File: config.mk
export PLATFORM = asap7
export DESIGN_NAME = vector_lsu
export DESIGN_NICKNAME = d
export VERILOG_FILES = /design/src/rtl/cvp14_pkg.sv /design/src/rtl/vector_lsu.sv
export SDC_FILE = /design/constraint.sdc
export NUM_CORES = 2
export LEC_CHECK = 0
export BUFFER_PORTS_ARGS = -buffer_cell BUFx4_ASAP7_75t_R
export CORE_MARGIN = 2.5
export CORE_UTILIZATION = 52
export CORNER = BC
export CTS_BUF_LIST = BUFx8_ASAP7_75t_R BUFx16f_ASAP7_75t_R
export DETAILED_ROUTE_END_ITERATION = 8
export PLACE_DENSITY = 0.77
export SLEW_MARGIN = 40
export SYNTH_ARGS = -nofsm -noshare
export SYNTH_HDL_FRONTEND = slang
export SYNTH_SLANG_ARGS = --single-unit
File: constraint.sdc
# times in ps, capacitances in fF
create_clock -name Clk1 -period 245 [get_ports Clk1]
set_input_delay 12.25 -clock Clk1 [delete_from_list [all_inputs] [get_ports Clk1]]
set_output_delay 12.25 -clock Clk1 [all_outputs]
set_load 3 [all_outputs]
File: src/rtl/cvp14_pkg.sv
// cvp14_pkg -- shared definitions for the CVP14 vector load/store unit.
//
// Contents:
//   lsu_state_t : FSM state encoding of vector_lsu
//   OP_VLD/OP_VST : values of req_store selecting vector load / vector store
//   IDX_W       : width of the element counter
package cvp14_pkg;

    typedef enum logic [2:0] {
        ST_IDLE      = 3'd0,
        ST_LOAD      = 3'd1,
        ST_LOAD_TAIL = 3'd2,
        ST_STORE     = 3'd3,
        ST_DONE      = 3'd4
    } lsu_state_t;

    localparam logic OP_VLD = 1'b0;
    localparam logic OP_VST = 1'b1;

    localparam int IDX_W = 5;

endpackage

File: src/rtl/vector_lsu.sv
// vector_lsu -- sequences a whole-vector load (VLD) or store (VST) onto a
// single-word memory port, one element per cycle.
//
// Ports:
//   Clk1        in   system clock, all state changes on posedge
//   Reset       in   synchronous, active-high reset
//   req_valid   in   request present from execute stage
//   req_ready   out  high only in IDLE; request accepted when valid & ready
//   req_store   in   OP_VST = store, OP_VLD = load
//   req_base    in   word address of element 0
//   req_data    in   store vector, element i in bits [ELEM_W*i +: ELEM_W]
//   done_valid  out  one-cycle completion pulse
//   done_data   out  last assembled load vector (held until next load ends)
//   Addr        out  memory word address
//   RD          out  memory read strobe
//   WR          out  memory write strobe
//   dataOut     out  memory write data
//   DataIn      in   memory read data, valid the cycle after the RD cycle
//
// Request handshake: a request transfers on a Clk1 posedge where req_valid
// and req_ready are both 1; req_store/req_base/req_data are captured at that
// edge. The requester holds req_valid until it sees req_ready; while busy
// req_valid is ignored.
//
// All outputs are registers loaded with the value belonging to the state
// being entered, so they never depend combinationally on DataIn.
module vector_lsu
    import cvp14_pkg::*;
#(
    parameter int NUM_ELEM = 16,
    parameter int ELEM_W   = 16
) (
    input  logic                       Clk1,
    input  logic                       Reset,
    input  logic                       req_valid,
    output logic                       req_ready,
    input  logic                       req_store,
    input  logic [15:0]                req_base,
    input  logic [NUM_ELEM*ELEM_W-1:0] req_data,
    output logic                       done_valid,
    output logic [NUM_ELEM*ELEM_W-1:0] done_data,
    output logic [15:0]                Addr,
    output logic                       RD,
    output logic                       WR,
    output logic [ELEM_W-1:0]          dataOut,
    input  logic [ELEM_W-1:0]          DataIn
);

    localparam int VEC_W = NUM_ELEM * ELEM_W;
    // The last element bypasses the assembly buffer straight into done_data.
    localparam int BUF_W = VEC_W - ELEM_W;
    localparam logic [IDX_W-1:0] LAST_IDX = IDX_W'(NUM_ELEM - 1);

    lsu_state_t         state;
    logic [IDX_W-1:0]   idx;
    logic [15:0]        base_q;
    logic [VEC_W-1:0]   st_data_q;
    logic [BUF_W-1:0]   ld_buf;

    logic [IDX_W-1:0]   idx_p1;
    logic [IDX_W-1:0]   idx_m1;

    assign idx_p1 = idx + 1'b1;
    assign idx_m1 = idx - 1'b1;

    always_ff @(posedge Clk1) begin
        if (Reset) begin
            state      <= ST_IDLE;
            idx        <= '0;
            base_q     <= '0;
            st_data_q  <= '0;
            ld_buf     <= '0;
            req_ready  <= 1'b1;
            done_valid <= 1'b0;
            done_data  <= '0;
            Addr       <= '0;
            RD         <= 1'b0;
            WR         <= 1'b0;
            dataOut    <= '0;
        end else begin
            case (state)
                ST_IDLE: begin
                    done_valid <= 1'b0;
                    // req_ready is always 1 here, so valid alone accepts.
                    if (req_valid) begin
                        base_q    <= req_base;
                        st_data_q <= req_data;
                        idx       <= '0;
                        req_ready <= 1'b0;
                        Addr      <= req_base;
                        if (req_store == OP_VST) begin
                            state   <= ST_STORE;
                            WR      <= 1'b1;
                            dataOut <= req_data[ELEM_W-1:0];
                        end else begin
                            state <= ST_LOAD;
                            RD    <= 1'b1;
                        end
                    end
                end

                ST_LOAD: begin
                    // DataIn now carries the word read for element idx-1.
                    if (idx != '0)
                        ld_buf[idx_m1*ELEM_W +: ELEM_W] <= DataIn;
                    if (idx == LAST_IDX) begin
                        state <= ST_LOAD_TAIL;
                        idx   <= '0;
                        RD    <= 1'b0;
                        Addr  <= '0;
                    end else begin
                        idx  <= idx_p1;
                        Addr <= base_q + 16'(idx_p1);
                    end
                end

                ST_LOAD_TAIL: begin
                    done_data  <= {DataIn, ld_buf};
                    done_valid <= 1'b1;
                    state      <= ST_DONE;
                end

                ST_STORE: begin
                    if (idx == LAST_IDX) begin
                        state      <= ST_DONE;
                        idx        <= '0;
                        done_valid <= 1'b1;
                        WR         <= 1'b0;
                        Addr       <= '0;
                        dataOut    <= '0;
                    end else begin
                        idx     <= idx_p1;
                        Addr    <= base_q + 16'(idx_p1);
                        dataOut <= st_data_q[idx_p1*ELEM_W +: ELEM_W];
                    end
                end

                ST_DONE: begin
                    done_valid <= 1'b0;
                    req_ready  <= 1'b1;
                    state      <= ST_IDLE;
                end

                default: begin
                    state      <= ST_IDLE;
                    idx        <= '0;
                    req_ready  <= 1'b1;
                    done_valid <= 1'b0;
                    Addr       <= '0;
                    RD         <= 1'b0;
                    WR         <= 1'b0;
                    dataOut    <= '0;
                end
            endcase
        end
    end

endmodule

File: asap7_excerpts/config.mk
# Some lines of asap7/config.mk
# A value set with ?= is a default, which the design's own settings replace.
export DONT_USE_CELLS          = *x1p*_ASAP7* *xp*_ASAP7*
export DONT_USE_CELLS          += SDF* ICG*
export IO_PLACER_H             ?= M4
export IO_PLACER_V             ?= M5
export PLACE_DENSITY ?= 0.60
export MIN_ROUTING_LAYER       ?= M2
export MIN_CLK_ROUTING_LAYER   ?= M4
export MAX_ROUTING_LAYER       ?= M7
File: asap7_excerpts/tech.lef
# Some lines of asap7/lef/asap7_tech_1x_201209.lef
LAYER M2
  TYPE ROUTING ;
  DIRECTION HORIZONTAL ;
  WIDTH 0.018 ;
  PITCH 0.045 0.036 ;
END M2
LAYER M3
  TYPE ROUTING ;
  DIRECTION VERTICAL ;
  PITCH 0.036 ;
  WIDTH 0.018 ;
END M3
LAYER M4
  TYPE ROUTING ;
  DIRECTION HORIZONTAL ;
  PITCH 0.048 ;
  WIDTH 0.024 ;
END M4
LAYER M5
  TYPE ROUTING ;
  DIRECTION VERTICAL ;
  PITCH 0.048 ;
  WIDTH 0.024 ;
END M5
LAYER M6
  TYPE ROUTING ;
  DIRECTION HORIZONTAL ;
  PITCH 0.064 ;
  WIDTH 0.032 ;
END M6
LAYER M7
  TYPE ROUTING ;
  DIRECTION VERTICAL ;
  PITCH 0.064 ;
  WIDTH 0.032 ;
  TYPE ROUTING ;
  DIRECTION VERTICAL ;
END M7
# Some lines of asap7/lef/asap7sc7p5t_28_R_1x_220121a.lef
SITE asap7sc7p5t
  CLASS CORE ;
  SIZE 0.054 BY 0.270 ;
END asap7sc7p5t
File: asap7_excerpts/setRC.tcl
# Some lines of asap7/setRC.tcl
# Resistance in kohm and capacitance in fF, per um of wire. Final timing uses extracted values instead.
set_layer_rc -layer M2 -resistance 4.62311E-02 -capacitance 1.84542E-01
set_layer_rc -layer M3 -resistance 3.63251E-02 -capacitance 1.53955E-01
set_layer_rc -layer M4 -resistance 2.03083E-02 -capacitance 1.89434E-01
set_layer_rc -layer M5 -resistance 1.93005E-02 -capacitance 1.71593E-01
set_layer_rc -layer M6 -resistance 1.18619E-02 -capacitance 1.76146E-01
set_layer_rc -layer M7 -resistance 1.25311E-02 -capacitance 1.47030E-01
set_wire_rc -signal -resistance 3.23151E-02 -capacitance 1.73323E-01
set_wire_rc -clock -resistance 5.13971E-02 -capacitance 1.44549E-01
File: asap7_excerpts/cells.lib
/* An excerpt, not the whole library; the values are those that the flow read. It holds, for a
   selection of cell families, the type with the most instances after synthesis. It also covers part
   of the worst setup path after layout. Delay tables are given for some arcs of that path. Of an
   arc's conditions, only those that set its delay on the path are kept. Further tables are
   examples, with their first few index points only. Units and nominal conditions, the same in each
   file, are given once. Everything else is left out. */
/* asap7/lib/NLDM/asap7sc7p5t_OA_RVT_FF_nldm_211120.lib.gz */
library (asap7sc7p5t_OA_RVT_FF_nldm_211120) {
  delay_model : table_lookup;
  capacitive_load_unit (1,ff);
  leakage_power_unit : "1pW";
  time_unit : "1ps";
  voltage_unit : "1V";
  nom_temperature : 0;
  nom_voltage : 0.77;
  operating_conditions (PVT_0P77V_0C) {
    process : 1;
    temperature : 0;
    voltage : 0.77;
  }
  power_lut_template (power_template_7x7_x1) {
    variable_1 : input_transition_time;
    variable_2 : total_output_net_capacitance;
  }
  cell (OA211x2_ASAP7_75t_R) {
    area : 0.11664;
    leakage_power () {
      value : 109.87;
    }
    pin (Y) {
      direction : output;
      function : "(A1 * B * C) + (A2 * B * C)";
      internal_power () {
        related_pin : "C";
        when : "(!A1 * A2 * B)";
        rise_power (power_template_7x7_x1) {
          index_1 ("5, 10, 20");
          index_2 ("1.44, 2.88, 5.76");
          values ( \
            "0.241871, 0.248194, 0.257926", \
            "0.239628, 0.245737, 0.255553", \
            "0.236844, 0.242005, 0.245015" \
          );
        }
      }
    }
    pin (A1) {
      direction : input;
      capacitance : 0.541166;
      rise_capacitance : 0.536639;
      fall_capacitance : 0.541166;
    }
    pin (A2) {
      direction : input;
      capacitance : 0.570419;
      rise_capacitance : 0.570067;
      fall_capacitance : 0.570419;
    }
    pin (B) {
      direction : input;
      capacitance : 0.437017;
      rise_capacitance : 0.437017;
      fall_capacitance : 0.430291;
    }
    pin (C) {
      direction : input;
      capacitance : 0.447261;
      rise_capacitance : 0.447261;
      fall_capacitance : 0.439142;
    }
  }
}
/* asap7/lib/NLDM/asap7sc7p5t_SIMPLE_RVT_FF_nldm_211120.lib.gz */
library (asap7sc7p5t_SIMPLE_RVT_FF_nldm_250407) {
  lu_table_template (delay_template_7x7) {
    variable_1 : input_net_transition;
    variable_2 : total_output_net_capacitance;
  }
  cell (NAND2x1_ASAP7_75t_R) {
    area : 0.08748;
    cell_leakage_power : 73.0228;
    leakage_power () {
      value : 73.0228;
    }
    pin (Y) {
      direction : output;
      function : "(!A) + (!B)";
    }
    pin (A) {
      direction : input;
      capacitance : 1.07898;
      rise_capacitance : 1.07898;
      fall_capacitance : 1.04531;
    }
    pin (B) {
      direction : input;
      capacitance : 1.08055;
      rise_capacitance : 1.07894;
      fall_capacitance : 1.08055;
    }
  }
  cell (OR4x1_ASAP7_75t_R) {
    area : 0.10206;
    pin (Y) {
      direction : output;
      function : "(A) + (B) + (C) + (D)";
      timing () {
        related_pin : "A";
        timing_sense : positive_unate;
        timing_type : combinational;
        cell_fall (delay_template_7x7) {
          index_1 ("5, 10, 20, 40, 80, 160, 320");
          index_2 ("0.72, 1.44, 2.88, 5.76, 11.52, 23.04, 46.08");
          values ( \
            "21.6998, 24.5747, 29.284, 37.2037, 51.3206, 78.2612, 131.569", \
            "22.7491, 25.6279, 30.3266, 38.2458, 52.3677, 79.3021, 132.608", \
            "25.4538, 28.3186, 33.0125, 40.9382, 55.0602, 81.9959, 135.314", \
            "30.3312, 33.297, 38.0753, 46.0905, 60.2347, 87.1943, 140.498", \
            "37.6556, 40.5978, 45.3613, 53.4889, 67.9403, 95.1434, 148.431", \
            "48.9856, 52.0806, 56.9736, 65.1252, 79.5009, 106.748, 160.398", \
            "67.2928, 70.6477, 75.931, 84.2752, 98.6505, 125.812, 179.486" \
          );
        }
      }
    }
    pin (A) {
      direction : input;
      capacitance : 0.65693;
      rise_capacitance : 0.65693;
      fall_capacitance : 0.65538;
    }
    pin (B) {
      direction : input;
      capacitance : 0.613645;
      rise_capacitance : 0.602144;
      fall_capacitance : 0.613645;
    }
    pin (C) {
      direction : input;
      capacitance : 0.612334;
      rise_capacitance : 0.599666;
      fall_capacitance : 0.612334;
    }
    pin (D) {
      direction : input;
      capacitance : 0.630443;
      rise_capacitance : 0.61667;
      fall_capacitance : 0.630443;
    }
  }
  cell (XNOR2x1_ASAP7_75t_R) {
    area : 0.17496;
    pin (Y) {
      direction : output;
      function : "(A * B) + (!A * !B)";
      timing () {
        related_pin : "A";
        timing_sense : positive_unate;
        timing_type : combinational;
        when : "B";
        cell_fall (delay_template_7x7) {
          index_1 ("5, 10, 20, 40, 80, 160, 320");
          index_2 ("0.72, 1.44, 2.88, 5.76, 11.52, 23.04, 46.08");
          values ( \
            "13.1358, 14.6932, 17.6057, 23.2657, 34.5973, 57.3855, 103.153", \
            "14.6472, 16.2286, 19.1849, 24.8991, 36.2777, 59.0627, 104.8", \
            "17.2066, 18.868, 21.9076, 27.699, 39.0877, 61.912, 107.66", \
            "21.1143, 22.8167, 25.9073, 31.7179, 43.1767, 66.0301, 111.758", \
            "26.4482, 28.2472, 31.4364, 37.3874, 48.8697, 71.6387, 117.391", \
            "33.6623, 35.6837, 39.1145, 45.1784, 56.6723, 79.5041, 125.073", \
            "43.6505, 45.9236, 49.7268, 56.0381, 67.6362, 90.4178, 136.161" \
          );
        }
      }
    }
    pin (A) {
      direction : input;
      capacitance : 1.68122;
      rise_capacitance : 1.63658;
      fall_capacitance : 1.68122;
    }
    pin (B) {
      direction : input;
      capacitance : 1.69924;
      rise_capacitance : 1.68495;
      fall_capacitance : 1.69924;
    }
  }
}
/* asap7/lib/NLDM/asap7sc7p5t_SEQ_RVT_FF_nldm_220123.lib */
library (asap7sc7p5t_SEQ_RVT_FF_nldm_220123) {
  power_lut_template (passive_power_template_7x1) {
    variable_1 : input_transition_time;
  }
  cell (DFFHQNx1_ASAP7_75t_R) {
    area : 0.2916;
    leakage_power () {
      value : 150.698;
    }
    pin (QN) {
      direction : output;
      function : "IQN";
    }
    pin (CLK) {
      direction : input;
      capacitance : 0.52201;
      rise_capacitance : 0.517449;
      fall_capacitance : 0.52201;
      internal_power () {
        when : "(!D * !QN)";
        fall_power (passive_power_template_7x1) {
          index_1 ("5, 10");
          values ( \
            "0.729938, 0.724046" \
          );
        }
      }
    }
    pin (D) {
      direction : input;
      capacitance : 0.62135;
      rise_capacitance : 0.62135;
      fall_capacitance : 0.619256;
    }
    ff (IQN,IQNN) {
      clocked_on : "CLK";
      next_state : "!D";
    }
  }
}
== After elaboration in Yosys (flattened, before gate mapping) ==
Index checks and enable logic that the tools add are counted.
Widths: inputs -> output; s select.
Operators by class
  $add $sub $neg: 4
  shift-type cells: 3
  equal/unequal tests: 10
  multiplexer cells: 27
  bitwise operators: 5
  reduce and logical (&&, ||, !) cells: 16
Operators with widths (count)
  $shiftx 256x10->16: 1
  $bwmux 240: 1
  $shift 16x34->240 const A: 1
  $shiftx 16x34->240: 1
  $pmux 16 s3: 2
  $mux 16: 5
  $neg 9->34: 1
  $add 16x5->16: 1
  $pmux 5 s3: 1
  $pmux 3 s4: 1
  $mux 5: 2
  $ne 2x2->1 const B: 5
  $reduce_and 2->1: 5
  $mux 3: 3
  $pmux 1 s3: 3
  $reduce_or 3->1: 3
  $reduce_and 4->1: 2
  $mux 1: 7
  $eq 3x2->1 const B: 2
  $reduce_and 3->1: 2
  $add 5x1->5 const B: 1
  $eq 5x4->1 const B: 1
  $not 1->1: 5
  $reduce_bool 5->1: 1
  other kinds (7): 8
Word-level totals
  register bits: 812
  output and inout bits: 292

== Depth between registers and ports, before layout ==
  depth after elaboration: 4
  gate-level depth with buffers: 10

== Worst setup path after synthesis ==
No wires, ideal clock.
  kind: register to register
  start point: register idx[3]
  end point: register Addr[13]
  arrival time: 246.4 ps
  slack: -16.8 ps
  setup time: 15.4 ps
  stages on the path, launching flop included: 10
  path through: DFFHQNx1 > BUFx4f > OR4x2 > XNOR2x1 > OR4x1 > OA22x2 > BUFx6f > OR4x1 > XOR2x2 > AO32x1
Between the ends
  cells in the longest elaborated chain, start to end: 4
  elaborated cells between the ends (all ways): 5
RTL lines
  start: declaration: RTL line vector_lsu.sv:55  | logic [IDX_W-1:0] idx;
  start signal: assignment: RTL line vector_lsu.sv:112  | idx <= idx_p1;
  start signal: assignment: RTL line vector_lsu.sv:132  | idx <= idx_p1;
  $add 5x1->5: RTL line vector_lsu.sv:63  | assign idx_p1 = idx + 1'b1;
  $add 16x5->16: RTL line vector_lsu.sv:113, vector_lsu.sv:133
  $mux 16 *: RTL line vector_lsu.sv:106, vector_lsu.sv:124
  $pmux 16 s3 *: RTL line vector_lsu.sv:81  | case (state)
  end signal: assignment: RTL line vector_lsu.sv:90  | Addr <= req_base;
  end signal: assignment: RTL line vector_lsu.sv:113  | Addr <= base_q + 16'(idx_p1);
  end signal: assignment: RTL line vector_lsu.sv:133  | Addr <= base_q + 16'(idx_p1);
  end: declaration: RTL line vector_lsu.sv:42  | output logic [15:0] Addr,
Every way passes the cells marked *; elsewhere a longest branch is shown, timed or not.
A chain may end at the register's enable or synchronous reset.

== Final worst setup path ==
  start point: register idx[1]
  end point: register Addr[13]
The elaborated chain is that of the path after synthesis.

== Cells and area after synthesis, for the excerpt's cell types ==
Instances and area
  OA211x2: count 900, total area 104.976 µm²
  DFFHQNx1: count 812, total area 236.779 µm²
  NAND2x1: count 763, total area 66.747 µm²
  OR4x1: count 4, total area 0.408 µm²
  XNOR2x1: count 1, total area 0.175 µm²
  types not in the excerpt (30): count 1317, total area 95.134 µm²
  total: count 3797, total area 504.220 µm²

== Worst setup path after layout, arc by arc ==
Extracted parasitics: loads include the wires, and delays are computed at the effective capacitance, not at the whole load.
Launch
  kind: register to register
  clock arrival at the launching flip-flop: 75.3 ps
Arcs
  DFFHQNx3: pins CLK to QN, transitions rise to fall, wire delay to the input 0.0 ps, input slew 15.2 ps, fanout 4, load 4.66 fF, cell delay 55.3 ps
  BUFx6f: pins A to Y, transitions fall to fall, wire delay to the input 0.4 ps, input slew 26.0 ps, fanout 3, load 3.12 fF, cell delay 17.8 ps
  OR4x2: pins A to Y, transitions fall to fall, wire delay to the input 0.2 ps, input slew 6.8 ps, fanout 3, load 3.63 fF, cell delay 32.8 ps
  XNOR2x1: pins A to Y, transitions fall to fall, wire delay to the input 0.3 ps, input slew 18.4 ps, fanout 2, load 1.76 fF, cell delay 19.1 ps
  OR4x1: pins A to Y, transitions fall to fall, wire delay to the input 0.2 ps, input slew 13.3 ps, fanout 2, load 1.66 fF, cell delay 27.2 ps
  OA22x2: pins B1 to Y, transitions fall to fall, wire delay to the input 0.2 ps, input slew 15.0 ps, fanout 6, load 5.42 fF, cell delay 26.8 ps
  OR4x1: pins D to Y, transitions fall to fall, wire delay to the input 1.3 ps, input slew 20.1 ps, fanout 1, load 1.07 fF, cell delay 29.1 ps
  XOR2x2: pins A to Y, transitions fall to rise, wire delay to the input 0.1 ps, input slew 12.2 ps, fanout 1, load 0.54 fF, cell delay 23.9 ps
  AO32x1: pins A2 to Y, transitions rise to rise, wire delay to the input 0.0 ps, input slew 6.6 ps, fanout 1, load 0.73 fF, cell delay 17.2 ps
End of the path
  arrival time: 327.1 ps
  required time: 311.3 ps
  slack: -15.8 ps

==> run summary <==
The floorplan die area is 1310 sq um. The worst setup path is captured at a flip-flop. Measured along the x axis, the die boundary spans 36.1 um.

Setup violations remaining at the end of the flow were counted as 20. Summed over all nets, the switching power comes to 3.77 mW. Counting distinct cell types in the post-synthesis netlist gives 35. Sorting the synthesized cells by area gives the leading types as DFFHQNx1_ASAP7_75t_R (47%), OA211x2_ASAP7_75t_R (21%), NAND2x1_ASAP7_75t_R (13%). The tools report the number of cells produced by synthesis as 3797.

The cell seen most often among critical-path stages is OR4x1_ASAP7_75t_R. In this run, the number of DRC markers left after iteration 0 of detailed routing was 1632. After global routing the overflow that remains totals 0. Combinational logic burns 28.1% of the power.

After synthesis the cells add up to 504 sq um. After routing, the total negative slack on setup checks comes to -112 ps. The start point of the critical path was idx[1]. The count of state elements after synthesis was 812. The run finished, with violations left.

Across the run, the number of max-cap violations was 0. Data on the critical path is required at its endpoint by 311 ps. After synthesis, the share of flip-flops with an asynchronous set or reset is 0%. Summed over all layers, the routed wires come to 16400 um.

Each instance of the synthesized netlist takes up on average 0.133 sq um. The final reports fail on negative setup slack. The global router's overall resource usage came out at 13.4%.

The most used flip-flop cell after synthesis is DFFHQNx1_ASAP7_75t_R. The run gives 584 as the top-level port count. TritonCTS built the clock tree. The first TritonRoute pass finished after 5 iterations. The run gives 37400 as the via count of the first global-routing pass. The final period utilization is 106%. The biggest area contributor in the post-synthesis netlist is DFFHQNx1_ASAP7_75t_R.

The number of nets handed over by synthesis was 4089. Sequential cells account for 45.4% of the total power. The clock tree synthesis step divided the H-tree into 2 levels. The post-synthesis sequential area ratio was 47.0%; the total CTS buffers was 41. The repair_antennas step left the layout with diodes totalling 0. CTS placed an instance of BUFx8_ASAP7_75t_R at the clock tree root. The maximum operating frequency was 3.83 GHz. In this run the core area contains 114 standard-cell rows. Wire length per cell: 2.88 um. STA classifies the critical path startpoint as a flip-flop.

In the final layout, the share of cells above drive strength 1 is 55.6%. In this run the power density over the cells is 19600 nW/um^2. The worst-margin pin slew works out to 164 ps. Setup repair after global routing could not meet its margin everywhere. The clock network is responsible for 26.5% of the overall power. The run gives 327 ps as the critical path arrival. The number of clock sinks came out at 812. The signal on the critical path passes through BUFx6f -> OR4x2 -> XNOR2x1 -> OR4x1 -> OA22x2 -> OR4x1 -> XOR2x2 -> AO32x1.

The run gives 13.1 mW as the total power. The setup slack after layout was -15.8 ps; the largest incremental delay on the critical path was 55 ps. For the global placement routability congestion, the log shows 0.580. Summed over its instances, the top area cell type makes up 47.0% of the synthesized netlist area.

The logs give 0 for the number of hold-slack violations in the final timing report and 0 for the final routed DRC violation total. The core footprint came out at 956 sq um. The run gives 78 ps as the clock latency reported for the late side of the worst-skew pair. The tools report the worst clock skew on the final layout as 7.94 ps. The die height is 36.1 um, and the maximum number of pins on one net before global-route repair is 150. The wire-length estimate of the detail-placed layout is 10000 um.

The classification of the worst setup path is flip-flop to flip-flop. The clock transition at the registers of the reported paths is 16 ps. Relative to the synthesized area, the layout overhead comes to 32.8%.

Measured against its own limit, the worst slew margin works out to 48.7%. Dividing the detail-routed via count by the number of cells gives 7.72. After filler insertion, the fill cell instance count of the layout stands at 4106.

The worst hold path begins at Reset. The count of input and output buffers is 583. The switching part of the total is 28.8%. The max-slew violation count was 0.

VDD sags by at most 0.0106 V. Summed over all cells, the static leakage comes to 457 nW. Internal power: 9.35 mW. The logs give 5.31 ps for the final hold slack and 3 for the maximum buffer depth of the clock tree. The number of warnings issued by yosys is 1.

The worst register-to-register path begins at idx[1]. Among all stages on the critical path, the largest delay is contributed by DFFHQNx3_ASAP7_75t_R. The detail route stage leaves a number of antenna-violating nets equal to 0.

Once the floorplan was initialized, standard cells occupied 52.8% of the core. The largest fanout on the critical path is 6, and the time the worst path needs with I/O delays and setup is 261 ps. At the placement stage, the worst setup path has a slack of -19.4 ps.

The final route contains 44000 vias. The type of the worst min-delay path was input port to flip-flop. The global-route wire length before repair came out at 22200 um. At the end of the flow the core is filled with cells to 70.1%. After the last flow step, the layout net total stands at 5686.
-- cells in the mapped netlist, drive strengths merged (3+ instances only) --
cell,n
NOR2,23
BUF,355
AOI21,17
OAI21,3
XOR2,7
AO221,8
AO32,5
AOI211,3
OR4,5
NAND2,763
OR5,4
XNOR2,13
OA211,900
OR3,76
AND2,28
OR2,20
INV,451
OA21,42
DFFHQN,812
AND3,29
AND4,6
AO21,215
-- sequential cells by signal, summed over array words and instances, names as in the netlist, 3 cells and up --
signal / count
Addr: 16
idx: 5
dataOut: 16
done_data: 256
st_data_q: 256
base_q: 16
state: 3
ld_buf: 240
-- worst max-delay path, delay by kind of cell, from the launching register on --
kind	cells	cell delay, ps
and+or+nand+nor	3	89
AOI/OAI and AO/OA	2	44
xor gates and xnor gates	2	43
buffers and inverters	1	18
DFF	1	55
-- layer usage --
metal	up-vias	track usage (%)	wire length, um
M1	16100	-	-
M7	-	0	6
M2	23000	28.4	4960
M4	668	5.45	2480
M5	18	3.48	963
M3	4208	27.7	8010
M6	2	0	14
-- power groups by stage --
stage | Sequential, mW | Clock [mW] | Combinational, mW
global placement | 6.10 | 0 | 3.00
floorplan | 6.07 | 0 | 2.15
CTS | 5.95 | 3.45 | 3.48
finish | 5.95 | 3.48 | 3.69
global route | 5.96 | 3.59 | 3.80
detailed placement | 6.11 | 0 | 3.01
-- worst paths after layout --
check | cells after the start | to | slack (ps)
setup / recovery | 8 | Addr[13] | -16
hold / removal | 5 | ld_buf[213] | 5
setup reg to reg | 8 | Addr[13] | -16
hold reg to reg | 1 | Addr[15] | 41
-- metrics by stage --
step | std cells | instance area [sq um]
after floorplan | 3797 | 504
after detailed placement | 4469 | 565
after global placement | 4469 | 565
after global routing | 5706 | 670
after CTS | 5452 | 648
final | 5706 | 670
-- logic make-up (layout without fill, tap and decap cells) --
group	after synthesis	after routing	share of synthesized area (%)
compound gates	1200	1200	26.6
buf+inv	806	2429	9.08
fa+ha+maj	2	2	0.0520
simple gates	957	957	16.7
xor+xnor	20	20	0.639
flops	812	812	47.0
-- cells in the final DEF, fill, tap and decap left out, types with 3 or more instances in the layout --
cell                  Yosys  final
BUFx3_ASAP7_75t_R         1     94
OR3x1_ASAP7_75t_R        76     76
AND3x1_ASAP7_75t_R       29     27
BUFx16f_ASAP7_75t_R       0     40
DFFHQNx1_ASAP7_75t_R    812    808
BUFx4f_ASAP7_75t_R        2      4
OR4x1_ASAP7_75t_R         4      4
BUFx4_ASAP7_75t_R         0    583
BUFx12f_ASAP7_75t_R       0      8
NAND2x1_ASAP7_75t_R     763    757
DFFHQNx2_ASAP7_75t_R      0      3
OAI21x1_ASAP7_75t_R       3      3
BUFx2_ASAP7_75t_R       351   1151
INVx1_ASAP7_75t_R       451    454
BUFx8_ASAP7_75t_R         0     14
AO21x1_ASAP7_75t_R      215    211
AO221x1_ASAP7_75t_R       8      8
BUFx24_ASAP7_75t_R        0      4
AND2x2_ASAP7_75t_R       28     27
AOI211x1_ASAP7_75t_R      3      3
NAND2x2_ASAP7_75t_R       0      6
OA21x2_ASAP7_75t_R       42     42
OR2x2_ASAP7_75t_R        20     20
AO21x2_ASAP7_75t_R        0      4
XNOR2x2_ASAP7_75t_R      12     12
INVx3_ASAP7_75t_R         0      6
NOR2x1_ASAP7_75t_R       23     23
AND4x1_ASAP7_75t_R        6      4
AOI21x1_ASAP7_75t_R      17     17
OA211x2_ASAP7_75t_R     900    900
BUFx6f_ASAP7_75t_R        1     61
OR5x1_ASAP7_75t_R         4      4
INVx8_ASAP7_75t_R         0      3
AO32x1_ASAP7_75t_R        5      5
XOR2x2_ASAP7_75t_R        7      7
-- area by class of cell --
class	count	area (sq um)	share of cell area, %
Inverter	451	19.8	2.96
Clock buffer	50	14.1	2.11
Clock inverter	19	1.98	0.296
Sequential cell	812	237	35.4
Timing Repair Buffer	1909	166	24.8
Tap cell	286	8.34	1.25
Multi-Input combinational cell	2179	223	33.2
-- repair_timing --
item,4_1_cts,5_1_grt
hold buffers,909,242
hold endpoints to repair,456,243
resized for setup,15,45
gates cloned,0,4
pin swaps,17,31
endpoints found under the setup margin,75,116
setup buffers,5,7
Note: power is estimated with default switching activity, not from simulation.
